--- config.mk ---
export PLATFORM = ihp-sg13g2
export DESIGN_NAME = parking_gate_ctrl
export DESIGN_NICKNAME = d
export VERILOG_FILES = /design/src/rtl/parking_pkg.sv /design/src/rtl/slot_alloc.sv /design/src/rtl/parking_gate_ctrl.sv
export SDC_FILE = /design/constraint.sdc
export NUM_CORES = 1
export LEC_CHECK = 0
export BUFFER_PORTS_ARGS = -buffer_cell sg13g2_buf_1
export CELL_PAD_IN_SITES_DETAIL_PLACEMENT = 1
export CELL_PAD_IN_SITES_GLOBAL_PLACEMENT = 1
export CORE_UTILIZATION = 45
export DETAILED_ROUTE_END_ITERATION = 7
export PLACE_DENSITY = 0.8
export SYNTH_ARGS = -nofsm -noshare
export SYNTH_HDL_FRONTEND = slang
export SYNTH_HIERARCHICAL = 1
export SYNTH_SLANG_ARGS = --single-unit
export TNS_END_PERCENT = 50
--- constraint.sdc ---
create_clock -name clk -period 5.8 [get_ports clk]
set_clock_uncertainty 0.2 [all_clocks]
set_input_delay 1.16 -clock clk [delete_from_list [all_inputs] [get_ports clk]]
set_output_delay 1.16 -clock clk [all_outputs]
set_load 0.01 [all_outputs]
--- src/rtl/parking_pkg.sv ---
// Shared types and defaults for the car-park gate controller.
package parking_pkg;

  localparam int unsigned NUM_SLOTS_DEF     = 15;
  localparam int unsigned CNT_W_DEF         = 4;
  localparam int unsigned GATE_OPEN_CYC_DEF = 8;
  localparam int unsigned STAT_W            = 16;

  typedef enum logic [1:0] {
    IDLE       = 2'd0,
    ENTRY_OPEN = 2'd1,
    EXIT_OPEN  = 2'd2,
    COOLDOWN   = 2'd3
  } gate_state_t;

  typedef enum logic {
    PRIO_ENTRY = 1'b0,
    PRIO_EXIT  = 1'b1
  } prio_t;

endpackage

--- src/rtl/slot_alloc.sv ---
// Combinational lowest-free-slot finder and free-slot count for the car park.
module slot_alloc
  import parking_pkg::*;
#(
  parameter int unsigned NUM_SLOTS = NUM_SLOTS_DEF,
  parameter int unsigned CNT_W     = CNT_W_DEF
) (
  input  logic [NUM_SLOTS-1:0] slot_occ,
  input  logic [NUM_SLOTS-1:0] reserved,
  output logic [CNT_W-1:0]     idx,
  output logic                 any_free,
  output logic [CNT_W-1:0]     free_cnt_next
);

  logic [NUM_SLOTS-1:0] busy;
  logic [CNT_W-1:0]     used;

  assign busy = slot_occ | reserved;

  // Scan from the top so the lowest free index is the last one written.
  always_comb begin
    idx      = '0;
    any_free = 1'b0;
    used     = '0;
    for (int i = int'(NUM_SLOTS) - 1; i >= 0; i--) begin
      if (!busy[i]) begin
        idx      = CNT_W'(i);
        any_free = 1'b1;
      end else begin
        used = used + CNT_W'(1);
      end
    end
  end

  assign free_cnt_next = CNT_W'(NUM_SLOTS) - used;

endmodule

--- src/rtl/parking_gate_ctrl.sv ---
// Entry/exit barrier sequencer with slot allocation for the car park.
// Optional counters of admitted and refused cars under PARK_STATS_EN.
module parking_gate_ctrl
  import parking_pkg::*;
#(
  parameter int unsigned NUM_SLOTS     = NUM_SLOTS_DEF,
  parameter int unsigned CNT_W         = CNT_W_DEF,
  parameter int unsigned GATE_OPEN_CYC = GATE_OPEN_CYC_DEF
) (
  input  logic                 clk,
  input  logic                 rst_n,
  input  logic [NUM_SLOTS-1:0] slot_occ,
  input  logic                 entry_req,
  input  logic                 exit_req,
  output logic                 entry_ack,
  output logic                 entry_deny,
  output logic                 exit_ack,
  output logic [CNT_W-1:0]     slot_id,
  output logic                 gate_in_open,
  output logic                 gate_out_open,
  output logic [CNT_W-1:0]     free_cnt,
  output logic                 full
`ifdef PARK_STATS_EN
  ,
  output logic [STAT_W-1:0]    stat_entries,
  output logic [STAT_W-1:0]    stat_denied
`endif
);

  localparam int unsigned TMR_W = $clog2(GATE_OPEN_CYC + 1);

  gate_state_t          state_q, state_d;
  prio_t                prio_q, prio_d;
  logic [TMR_W-1:0]     tmr_q, tmr_d;
  logic [NUM_SLOTS-1:0] reserved_q, reserved_d;
  logic [CNT_W-1:0]     slot_id_q, slot_id_d;
  logic                 entry_ack_q, entry_ack_d;
  logic                 entry_deny_q, entry_deny_d;
  logic                 exit_ack_q, exit_ack_d;
  logic                 gate_in_q, gate_in_d;
  logic                 gate_out_q, gate_out_d;
  logic [CNT_W-1:0]     free_cnt_q;
  logic                 full_q;

  logic [CNT_W-1:0]     alloc_idx;
  logic                 alloc_any;
  logic [CNT_W-1:0]     free_cnt_next;

  logic                 entry_live;
  logic                 both_req;
  logic                 admit;
  logic                 refuse;
  logic                 serve_exit;

  slot_alloc #(
    .NUM_SLOTS (NUM_SLOTS),
    .CNT_W     (CNT_W)
  ) u_slot_alloc (
    .slot_occ      (slot_occ),
    .reserved      (reserved_q),
    .idx           (alloc_idx),
    .any_free      (alloc_any),
    .free_cnt_next (free_cnt_next)
  );

  // A request denied last cycle sits out one cycle so the driver can withdraw it.
  assign entry_live = entry_req && !entry_deny_q;

  always_ff @(posedge clk or negedge rst_n) begin
    if (!rst_n) begin
      state_q <= IDLE;
    end else begin
      state_q <= state_d;
    end
  end

  always_comb begin
    state_d    = state_q;
    both_req   = 1'b0;
    admit      = 1'b0;
    refuse     = 1'b0;
    serve_exit = 1'b0;
    unique case (state_q)
      IDLE: begin
        both_req = entry_live && exit_req;
        if (entry_live && (!exit_req || prio_q == PRIO_ENTRY)) begin
          admit  = !full_q && alloc_any;
          refuse = !admit;
        end else if (exit_req) begin
          serve_exit = 1'b1;
        end
        if (admit) begin
          state_d = ENTRY_OPEN;
        end else if (serve_exit) begin
          state_d = EXIT_OPEN;
        end
      end
      ENTRY_OPEN, EXIT_OPEN: begin
        if (tmr_q == '0) begin
          state_d = COOLDOWN;
        end
      end
      COOLDOWN: state_d = IDLE;
      default:  state_d = IDLE;
    endcase
  end

  // Gate drive lags the ack by one edge and drops before COOLDOWN begins.
  always_comb begin
    prio_d       = prio_q;
    tmr_d        = tmr_q;
    reserved_d   = reserved_q & ~slot_occ;
    slot_id_d    = slot_id_q;
    entry_ack_d  = 1'b0;
    entry_deny_d = refuse;
    exit_ack_d   = 1'b0;
    gate_in_d    = (state_q == ENTRY_OPEN) && (tmr_q != '0);
    gate_out_d   = (state_q == EXIT_OPEN) && (tmr_q != '0);
    if ((state_q == ENTRY_OPEN || state_q == EXIT_OPEN) && tmr_q != '0) begin
      tmr_d = tmr_q - TMR_W'(1);
    end
    if (admit) begin
      reserved_d[alloc_idx] = 1'b1;
      slot_id_d             = alloc_idx;
      entry_ack_d           = 1'b1;
      tmr_d                 = TMR_W'(GATE_OPEN_CYC);
    end
    if (serve_exit) begin
      exit_ack_d = 1'b1;
      tmr_d      = TMR_W'(GATE_OPEN_CYC);
    end
    if (both_req && (admit || serve_exit)) begin
      prio_d = (prio_q == PRIO_ENTRY) ? PRIO_EXIT : PRIO_ENTRY;
    end
  end

  always_ff @(posedge clk or negedge rst_n) begin
    if (!rst_n) begin
      prio_q       <= PRIO_ENTRY;
      tmr_q        <= '0;
      reserved_q   <= '0;
      slot_id_q    <= '0;
      entry_ack_q  <= 1'b0;
      entry_deny_q <= 1'b0;
      exit_ack_q   <= 1'b0;
      gate_in_q    <= 1'b0;
      gate_out_q   <= 1'b0;
      free_cnt_q   <= CNT_W'(NUM_SLOTS);
      full_q       <= 1'b0;
    end else begin
      prio_q       <= prio_d;
      tmr_q        <= tmr_d;
      reserved_q   <= reserved_d;
      slot_id_q    <= slot_id_d;
      entry_ack_q  <= entry_ack_d;
      entry_deny_q <= entry_deny_d;
      exit_ack_q   <= exit_ack_d;
      gate_in_q    <= gate_in_d;
      gate_out_q   <= gate_out_d;
      free_cnt_q   <= free_cnt_next;
      full_q       <= (free_cnt_next == '0);
    end
  end

  assign entry_ack     = entry_ack_q;
  assign entry_deny    = entry_deny_q;
  assign exit_ack      = exit_ack_q;
  assign slot_id       = slot_id_q;
  assign gate_in_open  = gate_in_q;
  assign gate_out_open = gate_out_q;
  assign free_cnt      = free_cnt_q;
  assign full          = full_q;

`ifdef PARK_STATS_EN
  logic [STAT_W-1:0] stat_ent_q, stat_den_q;

  // Saturating event counters, updated on the same edge as the pulses.
  always_ff @(posedge clk or negedge rst_n) begin
    if (!rst_n) begin
      stat_ent_q <= '0;
      stat_den_q <= '0;
    end else begin
      if (entry_ack_d && stat_ent_q != '1) begin
        stat_ent_q <= stat_ent_q + STAT_W'(1);
      end
      if (entry_deny_d && stat_den_q != '1) begin
        stat_den_q <= stat_den_q + STAT_W'(1);
      end
    end
  end

  assign stat_entries = stat_ent_q;
  assign stat_denied  = stat_den_q;
`endif

endmodule

==> metrics.txt, run 1 <==
# TYPE chip_impl_metric gauge
chip_impl_metric{name="seq_power_share",unit="%"} 51.6
chip_impl_metric{name="max_cap_viol_count",unit=""} 0
chip_impl_metric{name="min_period_over_period",unit="%"} 60.2
chip_impl_metric{name="netlist_area",unit="mm^2"} 0.00465
chip_impl_metric{name="dieWidth",unit="um"} 137
chip_impl_metric{name="synth_seq_area_share",unit="%"} 37.9
chip_impl_metric{name="route.detailed.wl_per_inst",unit="um"} 24.6
chip_impl_metric{name="routed_via_density",unit=""} 6.37
chip_impl_metric{name="vdd_ir_drop_max",unit="uV"} 1220
chip_impl_metric{name="detailroute.via_count",unit=""} 2421
chip_impl_metric{name="timing.final.crit_period",unit="ps"} 3490
chip_impl_metric{name="drt.antenna.violating_nets",unit=""} 0
chip_impl_metric{name="buffers_inserted_during_post_cts_setup_optimization",unit=""} 0
chip_impl_metric{name="synth.distinct_cells",unit=""} 32
chip_impl_metric{name="final-hold-violation-count",unit=""} 0
chip_impl_metric{name="fmaxAchievable",unit="MHz"} 287
chip_impl_metric{name="mapped_nets",unit=""} 351
chip_impl_metric{name="post-place-cells",unit=""} 367
chip_impl_metric{name="cellPowerDensity",unit="mW/mm^2"} 172
chip_impl_metric{name="ctsResizeCount",unit=""} 0
chip_impl_metric{name="place.port_buffers",unit=""} 32
chip_impl_metric{name="floorplan.initialDensity",unit="%"} 46.8
chip_impl_metric{name="slew_headroom",unit="%"} 81.7
chip_impl_metric{name="p_int",unit="W"} 0.000606
chip_impl_metric{name="yosys_register_bits",unit=""} 36
chip_impl_metric{name="groute.usage.overall",unit="%"} 7.32
chip_impl_metric{name="area_growth_syn_to_layout",unit="%"} 7.88
chip_impl_metric{name="global_route.usage.metal4",unit="%"} 0
chip_impl_info{name="run_status",value="completed"} 1
chip_impl_metric{name="wire_length_after_detailed_routing",unit="mm"} 9.34
chip_impl_info{name="setup.worst_path.end_class",value="flip-flop"} 1
chip_impl_info{name="crit_type",value="in -> reg"} 1
chip_impl_metric{name="sw_frac_of_total",unit="%"} 29.5
chip_impl_metric{name="ctsHtreeMaxLevel",unit=""} 3
chip_impl_info{name="synth_ff_type",value="dfrbpq_1"} 1
chip_impl_metric{name="multi_input_comb_area",unit="mm^2"} 0.00268
chip_impl_info{name="path_category_of_the_worst_min_delay_check",value="reg -> reg"} 1
chip_impl_metric{name="drt_pass1_iterations",unit=""} 4
chip_impl_info{name="grt_most_used_layer",value="Metal2"} 1
chip_impl_info{name="worst_setup_path_start_kind",value="primary input"} 1
chip_impl_metric{name="tightestPinTransition",unit="ps"} 459
chip_impl_metric{name="non_filler_instances",unit=""} 380
chip_impl_metric{name="leakage",unit="nW"} 289
chip_impl_metric{name="n_tap_cell",unit=""} 0
chip_impl_metric{name="drc",unit=""} 0
chip_impl_metric{name="clock_tree.buffer_depth",unit=""} 2
chip_impl_metric{name="fanout_violations",unit=""} 0
chip_impl_metric{name="globalplace.congestion",unit=""} 0.464
chip_impl_metric{name="power.switching",unit="W"} 0.000254
chip_impl_metric{name="cts-hold-fix-buffers",unit=""} 0
chip_impl_metric{name="crit_fanout",unit=""} 8
chip_impl_info{name="cts_root_buf",value="buf_4"} 1
chip_impl_info{name="clock_tree_from_tritoncts",value="built"} 1
chip_impl_metric{name="first_iter_violations",unit=""} 139
chip_impl_metric{name="rows",unit=""} 26
chip_impl_metric{name="comb_power_share",unit="%"} 34.3
chip_impl_metric{name="fraction_of_final_layout_cells_with_drive_strength_greater_than_1",unit="%"} 5.00
chip_impl_metric{name="worst-endpoint-arrival",unit="ps"} 3370
chip_impl_metric{name="insertion_delay",unit="ps"} 230
chip_impl_metric{name="worst_ep_required_time",unit="ps"} 5680
chip_impl_metric{name="maximum_number_of_pins_on_one_net_before_global_route_repair",unit=""} 9
chip_impl_metric{name="ys_warn_count",unit=""} 4
chip_impl_metric{name="synth_area_per_cell",unit="um^2"} 14.0
chip_impl_metric{name="grt.metal3_usage",unit="%"} 11.0
chip_impl_metric{name="design.portCount",unit=""} 33
chip_impl_info{name="unrepaired_setup_endpoints_after_global_routing",value="no"} 1
chip_impl_metric{name="first_global_vias",unit=""} 2532
chip_impl_metric{name="clk_network_pwr_share",unit="%"} 14.0
chip_impl_metric{name="filler_cell_count",unit=""} 732
chip_impl_metric{name="setup-violations-final",unit=""} 0
chip_impl_metric{name="globalRoutemetal2Util",unit="%"} 19.3
chip_impl_metric{name="die_footprint",unit="mm^2"} 0.0187
chip_impl_metric{name="sequential_cell_area",unit="mm^2"} 0.00176
chip_impl_metric{name="clock_pin_transition_on_the_worst_setup_and_hold_timing_paths",unit="ps"} 40
chip_impl_metric{name="slew_viol_final",unit=""} 0
chip_impl_metric{name="sink_count_of_the_clock_tree",unit=""} 36
chip_impl_metric{name="postSynthCellCount",unit=""} 332
chip_impl_metric{name="dp_hpwl",unit="mm"} 7.55
chip_impl_metric{name="core_region_area",unit="mm^2"} 0.00995
chip_impl_metric{name="die-height",unit="um"} 137
chip_impl_metric{name="grt_first_pass_wirelength",unit="mm"} 15.5
chip_impl_metric{name="diodes",unit=""} 0
chip_impl_metric{name="grt_residual_overflow",unit=""} 0
chip_impl_metric{name="tns",unit="ps"} 0
chip_impl_metric{name="finalNetCount",unit=""} 397
chip_impl_metric{name="tritoncts.num_buffers",unit=""} 9
chip_impl_metric{name="initial_antenna_violation_count",unit=""} 0
## routing by layer
metal | part of all wire, % | routed length [um]
Metal2 | 57 | 5320
Metal4 | 1.3 | 118
Metal3 | 42 | 3900
Metal5 | 0.011 | 1
## cell families (layout without fill, tap and decap cells)
group           Yosys count  after routing  synth area share (%)
simple gates            170            170                  33.1
compound gates           66             66                  13.8
flops                    36             36                  37.9
buf+inv                  28             76                  4.56
xor+xnor                 25             25                  7.80
mux                       7              7                  2.85
## critical path, cell delays in order
cell and delay, ps:
buf_1 70, nor2_2 120, xnor2_1 150, xor2_1 170
xnor2_1 300, xnor2_1 200, buf_1 210, xnor2_1 160
xnor2_1 160, nand2b_1 160, and2_1 100, a221oi_1 140
xor2_1 110, nor4_1 140
## worst paths after layout
| path | start | end | slack [ps] | cells after the start |
|---|---|---|---|---|
| setup reg to reg | reserved_q[13] | full | 3130 | 13 |
| min in group asynchronous | rst_n | reserved_q[9] | 1050 | 1 |
| hold / removal | reserved_q[3] | reserved_q[3] | 100 | 2 |
| setup / recovery | slot_occ[13] | full | 2310 | 14 |
| hold reg to reg | reserved_q[3] | reserved_q[3] | 100 | 2 |
| max in group asynchronous | rst_n | full | 3780 | 3 |
## final cells by class
| class | instances | share of cell area [%] |
|---|---|---|
| clock buffer | 9 | 2.60 |
| inverter | 17 | 1.84 |
| clock inverter | 4 | 0.434 |
| multi-input combinational | 268 | 53.3 |
| sequential | 36 | 35.1 |
| timing repair buffer | 46 | 6.65 |
## Yosys cell counts (6+ instances only)
library cell | instances | share of area, %
nor2_1 | 33 | 5.1
nor4_1 | 9 | 2.1
dfrbpq_1 | 36 | 38
a21oi_1 | 15 | 2.9
nor3_1 | 15 | 2.9
nand3_1 | 11 | 2.1
nand2_1 | 22 | 3.4
nand4_1 | 9 | 2.1
xnor2_1 | 21 | 6.5
nand2b_1 | 24 | 4.7
buf_1 | 6 | 0.94
inv_1 | 17 | 2.0
o21ai_1 | 39 | 7.6
or2_1 | 14 | 2.7
and2_1 | 10 | 1.9
## metrics by stage
stage	setup slack (ps)	utilization [%]	total power, W	hold slack (ps)	instance area [um^2]
2_1_floorplan	2400	-	0.000675	64.8	4650
3_3_place_gp	2200	48.9	0.000733	77.6	4870
6_report	2310	50.4	0.000861	95.8	5020
3_5_place_dp	2090	48.9	0.000746	80.2	4870
5_1_grt	2100	50.4	0.000920	116	5020
4_1_cts	2330	50.4	0.000868	95.4	5020
## flip-flops by register name (all words and copies together) (netlist names), 2 cells and up
signal      flops
slot_id         4
state_q         2
free_cnt        4
tmr_q           4
reserved_q     15
## power groups by stage
stage / Clock, W / Sequential (W) / Combinational (W)
detailed placement: 0 / 0.000449 / 0.000297
CTS: 0.000123 / 0.000445 / 0.000300
finish: 0.000121 / 0.000445 / 0.000296
global route: 0.000135 / 0.000450 / 0.000336
global placement: 0 / 0.000447 / 0.000285
floorplan: 0 / 0.000448 / 0.000228
## cell usage in the layout (no fill, tap or decap), types with 4 or more instances in the layout
master,instances
buf_1,46
o21ai_1,39
dfrbpq_1,36
nor2_1,33
nand2b_1,24
nand2_1,22
inv_1,21
xnor2_1,21
nor3_1,15
a21oi_1,15
or2_1,14
nand3_1,11
and2_1,10
nand4_1,9
nor4_1,9
buf_4,9
or4_1,5
nor2b_1,5
a21o_1,5
a22oi_1,4
mux2_1,4
nor2_2,4
xor2_1,4
Power figures use the tool's default switching activity.
==> run 2, diff against run 1 <==
Settings changed: CORE_UTILIZATION 45 to 42, PLACE_DENSITY 0.8 to 0.78.
Clock period 5.8 ns to 3.1 ns, I/O delays scaled along.
==> run 2 against run 1 <==
  * Sequential power grew 87%
  * Final cell count is the same
  * Routed wire length shrank 0.60%
  * Count of clock-buffer cells in the layout is the same
  * Core utilization shrank 3.4 points
  * Die area grew 5.3%
  * Combinational power grew 88%
==> metrics.txt, run 2 (synthesis results as in run 1) <==
# TYPE chip_impl_metric gauge
chip_impl_metric{name="maximum_number_of_pins_on_one_net_before_global_route_repair",unit=""} 9
chip_impl_metric{name="die-height",unit="um"} 140
chip_impl_metric{name="ctsResizeCount",unit=""} 0
chip_impl_metric{name="slew_viol_final",unit=""} 0
chip_impl_metric{name="min_period_over_period",unit="%"} 92.5
chip_impl_metric{name="tns",unit="ps"} 0
chip_impl_metric{name="sink_count_of_the_clock_tree",unit=""} 36
chip_impl_metric{name="drc",unit=""} 0
chip_impl_metric{name="postPlaceCellArea",unit="mm^2"} 0.00487
chip_impl_metric{name="floorplan.initialDensity",unit="%"} 43.6
chip_impl_metric{name="crit_fanout",unit=""} 7
chip_impl_metric{name="sw_frac_of_total",unit="%"} 29.4
chip_impl_metric{name="place.port_buffers",unit=""} 32
chip_impl_metric{name="fin_worst_hold_slack",unit="ps"} 92.6
chip_impl_metric{name="core_region_area",unit="mm^2"} 0.0107
chip_impl_metric{name="clock_tree.buffer_depth",unit=""} 2
chip_impl_metric{name="insertion_delay",unit="ps"} 220
chip_impl_metric{name="dieWidth",unit="um"} 140
chip_impl_metric{name="design_power_total",unit="W"} 0.00161
chip_impl_info{name="worst_setup_path_start_kind",value="primary input"} 1
chip_impl_metric{name="leakage",unit="nW"} 333
chip_impl_metric{name="tritoncts.num_buffers",unit=""} 9
chip_impl_metric{name="cts-hold-fix-buffers",unit=""} 0
chip_impl_info{name="crit_type",value="in -> reg"} 1
chip_impl_metric{name="p_int",unit="W"} 0.00113
chip_impl_metric{name="drt_pass1_iterations",unit=""} 4
chip_impl_metric{name="wire_length_after_detailed_routing",unit="mm"} 9.28
chip_impl_metric{name="globalplace.congestion",unit=""} 0.492
chip_impl_metric{name="comb_power_share",unit="%"} 34.6
chip_impl_metric{name="worst_path_largest_cell_delay",unit="ps"} 310
chip_impl_info{name="run_status",value="completed"} 1
chip_impl_metric{name="routed_via_density",unit=""} 6.25
chip_impl_metric{name="n_tap_cell",unit=""} 0
chip_impl_info{name="setup.worst_path.end_class",value="flip-flop"} 1
chip_impl_metric{name="max_cap_viol_count",unit=""} 0
chip_impl_metric{name="clk_network_pwr_share",unit="%"} 13.6
chip_impl_metric{name="worst_ep_required_time",unit="ps"} 2980
chip_impl_metric{name="cellPowerDensity",unit="mW/mm^2"} 320
chip_impl_metric{name="initial_antenna_violation_count",unit=""} 0
chip_impl_metric{name="critPathBufInv",unit=""} 1
chip_impl_metric{name="fanout_violations",unit=""} 0
chip_impl_metric{name="fmaxAchievable",unit="MHz"} 349
chip_impl_metric{name="timing.final.crit_period",unit="ps"} 2870
chip_impl_metric{name="grt_residual_overflow",unit=""} 0
chip_impl_info{name="clock_tree_from_tritoncts",value="built"} 1
chip_impl_metric{name="final_area",unit="mm^2"} 0.00502
chip_impl_info{name="worst_path_max_delay_cell",value="xnor2_1"} 1
chip_impl_metric{name="tightestPinTransition",unit="ps"} 442
chip_impl_metric{name="clock_pin_transition_on_the_worst_setup_and_hold_timing_paths",unit="ps"} 40
chip_impl_metric{name="dp_hpwl",unit="mm"} 7.48
chip_impl_metric{name="post-route-util",unit="%"} 47.0
chip_impl_metric{name="worst-endpoint-arrival",unit="ps"} 2750
chip_impl_metric{name="grt_first_pass_wirelength",unit="mm"} 15.4
chip_impl_metric{name="die_footprint",unit="mm^2"} 0.0197
chip_impl_metric{name="fraction_of_final_layout_cells_with_drive_strength_greater_than_1",unit="%"} 5.00
chip_impl_info{name="highest_count_cells_in_the_layout_ignoring_fill_and_taps",value="buf_1, o21ai_1, dfrbpq_1"} 1
chip_impl_metric{name="setup-violations-final",unit=""} 0
chip_impl_metric{name="area_growth_syn_to_layout",unit="%"} 7.88
chip_impl_metric{name="diodes",unit=""} 0
chip_impl_metric{name="largest_register_ff_count",unit=""} 15
chip_impl_metric{name="first_global_vias",unit=""} 2477
chip_impl_info{name="cpMostUsedCell",value="xnor2_1"} 1
chip_impl_info{name="worst_path_dominant_cell_family",value="XOR/XNOR gates"} 1
chip_impl_info{name="unrepaired_setup_endpoints_after_global_routing",value="no"} 1
chip_impl_metric{name="drt.antenna.violating_nets",unit=""} 0
chip_impl_metric{name="first_iter_violations",unit=""} 145
chip_impl_metric{name="finalNetCount",unit=""} 397
chip_impl_metric{name="seq_power_share",unit="%"} 51.8
chip_impl_info{name="final_common_cell",value="buf_1"} 1
chip_impl_metric{name="power.switching",unit="W"} 0.000472
chip_impl_info{name="cts_root_buf",value="buf_4"} 1
chip_impl_metric{name="groute.usage.overall",unit="%"} 6.86
chip_impl_metric{name="design.portCount",unit=""} 33
chip_impl_metric{name="filler_cell_count",unit=""} 795
chip_impl_metric{name="ctsHtreeMaxLevel",unit=""} 3
chip_impl_metric{name="route.detailed.wl_per_inst",unit="um"} 24.4
chip_impl_metric{name="buffers_inserted_during_post_cts_setup_optimization",unit=""} 0
chip_impl_metric{name="detailroute.via_count",unit=""} 2376
chip_impl_metric{name="slew_headroom",unit="%"} 82.4
chip_impl_metric{name="rows",unit=""} 27
chip_impl_metric{name="final-hold-violation-count",unit=""} 0
chip_impl_metric{name="vdd_ir_drop_max",unit="uV"} 2260
chip_impl_info{name="path_category_of_the_worst_min_delay_check",value="reg -> reg"} 1
chip_impl_info{name="critical_path.cell_chain",value="buf_1, nor2_2, xnor2_1, xor2_1, xnor2_1, xnor2_1, xnor2_1, xnor2_1, nand2b_1, and2_1, a221oi_1, xor2_1, nor4_1"} 1
chip_impl_info{name="largest_reg_by_ff_count",value="reserved_q"} 1
[run 2: area by class of cell]
| type | instances | area (um^2) | area share [%] |
|---|---|---|---|
| Clock inverter | 4 | 21.8 | 0.434 |
| Clock buffer | 9 | 131 | 2.60 |
| Inverter | 17 | 92.5 | 1.84 |
| Multi-Input combinational cell | 268 | 2680 | 53.3 |
| Sequential cell | 36 | 1760 | 35.1 |
| Timing Repair Buffer | 46 | 334 | 6.65 |
[run 2: layer usage]
layer	track usage [%]	part of all wire [%]	wire, um
Metal2	18.5	57	5270
Metal3	9.96	42	3880
Metal4	0.0473	1.4	128
Metal5	0	0	0
[run 2: through the flow]
step,instances,setup WS [ps]
after floorplan,332,238
after global placement,367,175
after detailed placement,367,3.57
after CTS,380,245
after global routing,380,37.8
final,380,233
[run 2: power by group through the flow]
stage                     sequential [W]  clock, W  combinational (W)
after floorplan                 0.000837         0           0.000426
after global placement          0.000838         0           0.000536
after detailed placement        0.000841         0           0.000557
after CTS                       0.000834  0.000225           0.000562
after global routing            0.000843  0.000247           0.000626
final                           0.000833  0.000218           0.000556
[run 2: final timing paths]
| path | startpoint | slack [ps] | end | cells after the start |
|---|---|---|---|---|
| setup / recovery | slot_occ[12] | 230 | full | 13 |
| hold / removal | reserved_q[3] | 90 | reserved_q[3] | 2 |
| setup reg to reg | reserved_q[12] | 510 | full | 12 |
| hold reg to reg | reserved_q[3] | 90 | reserved_q[3] | 2 |
| max in group asynchronous | rst_n | 1630 | reserved_q[11] | 3 |
| min in group asynchronous | rst_n | 530 | tmr_q[2] | 1 |
[run 2: worst reg2reg max path: stages (launching register included)]
cell,delay [ps]
dfrbpq_1,200
nor2_2,100
xnor2_1,150
xor2_1,200
xnor2_1,310
xnor2_1,240
xnor2_1,170
xnor2_1,180
nand2b_1,170
and2_1,110
a221oi_1,150
xor2_1,120
nor4_1,150
==> run 3, diff against run 2 <==
Clock period 3.1 ns to 2.5 ns, I/O delays scaled along.
==> run 3 against run 2 <==
  * Worst setup slack got worse by 200 ps
  * Combinational power rose by 42%
  * Core utilization grew 4.4 points
  * Largest cell class unchanged
==> metrics.txt, run 3 (synthesis results as in run 1) <==
# TYPE chip_impl_metric gauge
chip_impl_metric{name="power.switching",unit="W"} 0.000631
chip_impl_metric{name="fanout_violations",unit=""} 0
chip_impl_metric{name="ctsHtreeMaxLevel",unit=""} 3
chip_impl_metric{name="metal4RoutedLength",unit="um"} 522
chip_impl_info{name="final_common_cell",value="buf_1"} 1
chip_impl_metric{name="sequential_cell_area",unit="mm^2"} 0.00176
chip_impl_metric{name="min_period_over_period",unit="%"} 98.6
chip_impl_metric{name="sw_frac_of_total",unit="%"} 30.0
chip_impl_metric{name="diodes",unit=""} 0
chip_impl_metric{name="crit_fanout",unit=""} 4
chip_impl_metric{name="leakage",unit="nW"} 300
chip_impl_info{name="crit_type",value="in -> reg"} 1
chip_impl_info{name="cpMostUsedCell",value="xnor2_1"} 1
chip_impl_metric{name="finalNetCount",unit=""} 451
chip_impl_metric{name="sink_count_of_the_clock_tree",unit=""} 36
chip_impl_metric{name="tns",unit="ps"} 0
chip_impl_metric{name="fin_worst_hold_slack",unit="ps"} 87.2
chip_impl_metric{name="clock_pin_transition_on_the_worst_setup_and_hold_timing_paths",unit="ps"} 50
chip_impl_metric{name="area_growth_syn_to_layout",unit="%"} 18.0
chip_impl_metric{name="max_cap_viol_count",unit=""} 0
chip_impl_metric{name="floorplan.initialDensity",unit="%"} 43.6
chip_impl_metric{name="cellPowerDensity",unit="mW/mm^2"} 383
chip_impl_info{name="unrepaired_setup_endpoints_after_global_routing",value="yes"} 1
chip_impl_metric{name="multi_input_comb_area",unit="mm^2"} 0.00271
chip_impl_metric{name="initial_antenna_violation_count",unit=""} 0
chip_impl_metric{name="drt.antenna.violating_nets",unit=""} 0
chip_impl_info{name="critical_path.cell_chain",value="buf_16, nor2_2, xnor2_1, xor2_1, xnor2_1, buf_1, xnor2_1, or3_1, nand3_1, and3_2, nor2_2, mux2_1, a221oi_1, nor4_2"} 1
chip_impl_info{name="run_status",value="completed"} 1
chip_impl_metric{name="groute.usage.overall",unit="%"} 6.90
chip_impl_info{name="worst_setup_path_start_kind",value="primary input"} 1
chip_impl_metric{name="p_int",unit="W"} 0.00147
chip_impl_metric{name="vdd_ir_drop_max",unit="uV"} 4470
chip_impl_metric{name="final_area",unit="mm^2"} 0.00549
chip_impl_metric{name="route.detailed.wl_per_inst",unit="um"} 23.2
chip_impl_info{name="path_category_of_the_worst_min_delay_check",value="reg -> reg"} 1
chip_impl_metric{name="drt_pass1_iterations",unit=""} 4
chip_impl_metric{name="n_tap_cell",unit=""} 0
chip_impl_info{name="clock_tree_from_tritoncts",value="built"} 1
chip_impl_metric{name="design_power_total",unit="W"} 0.00210
chip_impl_metric{name="seq_power_share",unit="%"} 49.1
chip_impl_metric{name="globalplace.congestion",unit=""} 0.483
chip_impl_metric{name="wl_metal2",unit="mm"} 5.50
chip_impl_metric{name="core_region_area",unit="mm^2"} 0.0107
chip_impl_metric{name="filler_cell_count",unit=""} 800
chip_impl_metric{name="worst-endpoint-arrival",unit="ps"} 2380
chip_impl_metric{name="final-hold-violation-count",unit=""} 0
chip_impl_metric{name="place.port_buffers",unit=""} 32
chip_impl_info{name="setup.worst_path.end_class",value="flip-flop"} 1
chip_impl_info{name="cp-startpoint",value="slot_occ[13]"} 1
chip_impl_metric{name="tightestPinTransition",unit="ps"} 431
chip_impl_metric{name="dp_hpwl",unit="mm"} 7.95
chip_impl_metric{name="detailroute.via_count",unit=""} 2577
chip_impl_metric{name="setup-violations-final",unit=""} 0
chip_impl_metric{name="routed_via_density",unit=""} 5.94
chip_impl_metric{name="clk_network_pwr_share",unit="%"} 13.4
chip_impl_metric{name="die_footprint",unit="mm^2"} 0.0197
chip_impl_info{name="cts_root_buf",value="buf_4"} 1
chip_impl_metric{name="slew_headroom",unit="%"} 82.8
chip_impl_metric{name="maximum_number_of_pins_on_one_net_before_global_route_repair",unit=""} 9
chip_impl_metric{name="worst_path_largest_cell_delay",unit="ps"} 200
chip_impl_info{name="worst_min_path_start",value="slot_id[3]"} 1
chip_impl_metric{name="cts-hold-fix-buffers",unit=""} 0
chip_impl_metric{name="metal3RoutedLength",unit="mm"} 4.03
chip_impl_info{name="worst_r2r_startpoint",value="reserved_q[13]"} 1
chip_impl_metric{name="largest_register_ff_count",unit=""} 15
chip_impl_info{name="largest_reg_by_ff_count",value="reserved_q"} 1
chip_impl_info{name="topRoutingLayerUsed",value="Metal4"} 1
chip_impl_metric{name="postPlaceCellArea",unit="mm^2"} 0.00520
chip_impl_metric{name="fraction_of_final_layout_cells_with_drive_strength_greater_than_1",unit="%"} 6.68
chip_impl_metric{name="timing.final.crit_period",unit="ps"} 2470
chip_impl_metric{name="tritoncts.num_buffers",unit=""} 9
chip_impl_metric{name="clock_tree.buffer_depth",unit=""} 2
chip_impl_metric{name="comb_power_share",unit="%"} 37.5
chip_impl_metric{name="die-height",unit="um"} 140
chip_impl_metric{name="wire_length_after_detailed_routing",unit="mm"} 10.1
chip_impl_metric{name="insertion_delay",unit="ps"} 230
chip_impl_metric{name="grt_first_pass_wirelength",unit="mm"} 15.5
chip_impl_metric{name="worst_ep_required_time",unit="ps"} 2410
chip_impl_info{name="highest_count_cells_in_the_layout_ignoring_fill_and_taps",value="buf_1, o21ai_1, dfrbpq_1"} 1
chip_impl_metric{name="first_iter_violations",unit=""} 159
chip_impl_metric{name="drc",unit=""} 0
chip_impl_metric{name="rows",unit=""} 27
chip_impl_metric{name="first_global_vias",unit=""} 2551
chip_impl_metric{name="fmaxAchievable",unit="MHz"} 406
chip_impl_info{name="worst_path_max_delay_cell",value="a221oi_1"} 1
chip_impl_metric{name="grt_residual_overflow",unit=""} 0
chip_impl_metric{name="slew_viol_final",unit=""} 0
chip_impl_metric{name="design.portCount",unit=""} 33
chip_impl_metric{name="dieWidth",unit="um"} 140
-- run 3: changes by cell type in the layout (fill, tap and decap cells not counted), moves of 2 or more --
cell    previous run  this run
buf_2              0         3
nor3_1            15        13
buf_1             46        96
nor3_2             1         3
-- run 3: path summary, 6_finish.rpt --
path                                 end  slack, ps  depth (start not counted)
min                           slot_id[3]         90                          2
min reg2reg                   slot_id[3]         90                          2
max reg2reg                         full        170                         13
max                                 full         30                         14
min in group asynchronous       tmr_q[2]        390                          1
max in group asynchronous  reserved_q[4]       1170                          3
-- run 3: cell type report --
cell class              count  share of cell area (%)
clock inverters             4                   0.397
clock buffers               9                    2.38
inverters                  17                    1.69
repair buffers            100                    14.0
flip-flops and latches     36                    32.1
multi-input cells         268                    49.4
-- run 3: timing repair --
action	CTS	global route
setup buffers	0	9
setup endpoints to repair	0	4
resized for setup	0	10
-- run 3: metrics by stage --
step           utilization (%)  instances  setup slack [ps]
2_1_floorplan                -        332              -240
5_1_grt                   51.4        434              -128
4_1_cts                   50.1        425              97.8
6_report                  51.4        434              34.9
3_3_place_gp              48.7        412             -30.4
3_5_place_dp              48.7        412              -153
-- run 3: power groups by stage --
stage                     registers, W  clock network, W  logic, W
after floorplan                0.00104                 0  0.000528
after global placement         0.00104                 0  0.000731
after detailed placement       0.00104                 0  0.000765
after CTS                      0.00103          0.000290  0.000766
after global routing           0.00104          0.000310  0.000884
final                          0.00103          0.000283  0.000788
-- run 3: critical path: cells and delay by family --
family	cells	cell delay, ps
and+or+nand+nor	6	700
AOI/OAI and AO/OA	1	200
buffers and inverters	2	190
xor gates and xnor gates	4	620
muxes	1	170
-- run 3: metal layers --
metal | vias to the layer above | GRT usage (%)
Metal5 | - | 0
Metal4 | 0 | 0
Metal3 | 67 | 10.1
Metal2 | 1128 | 18.5
Metal1 | 1382 | -
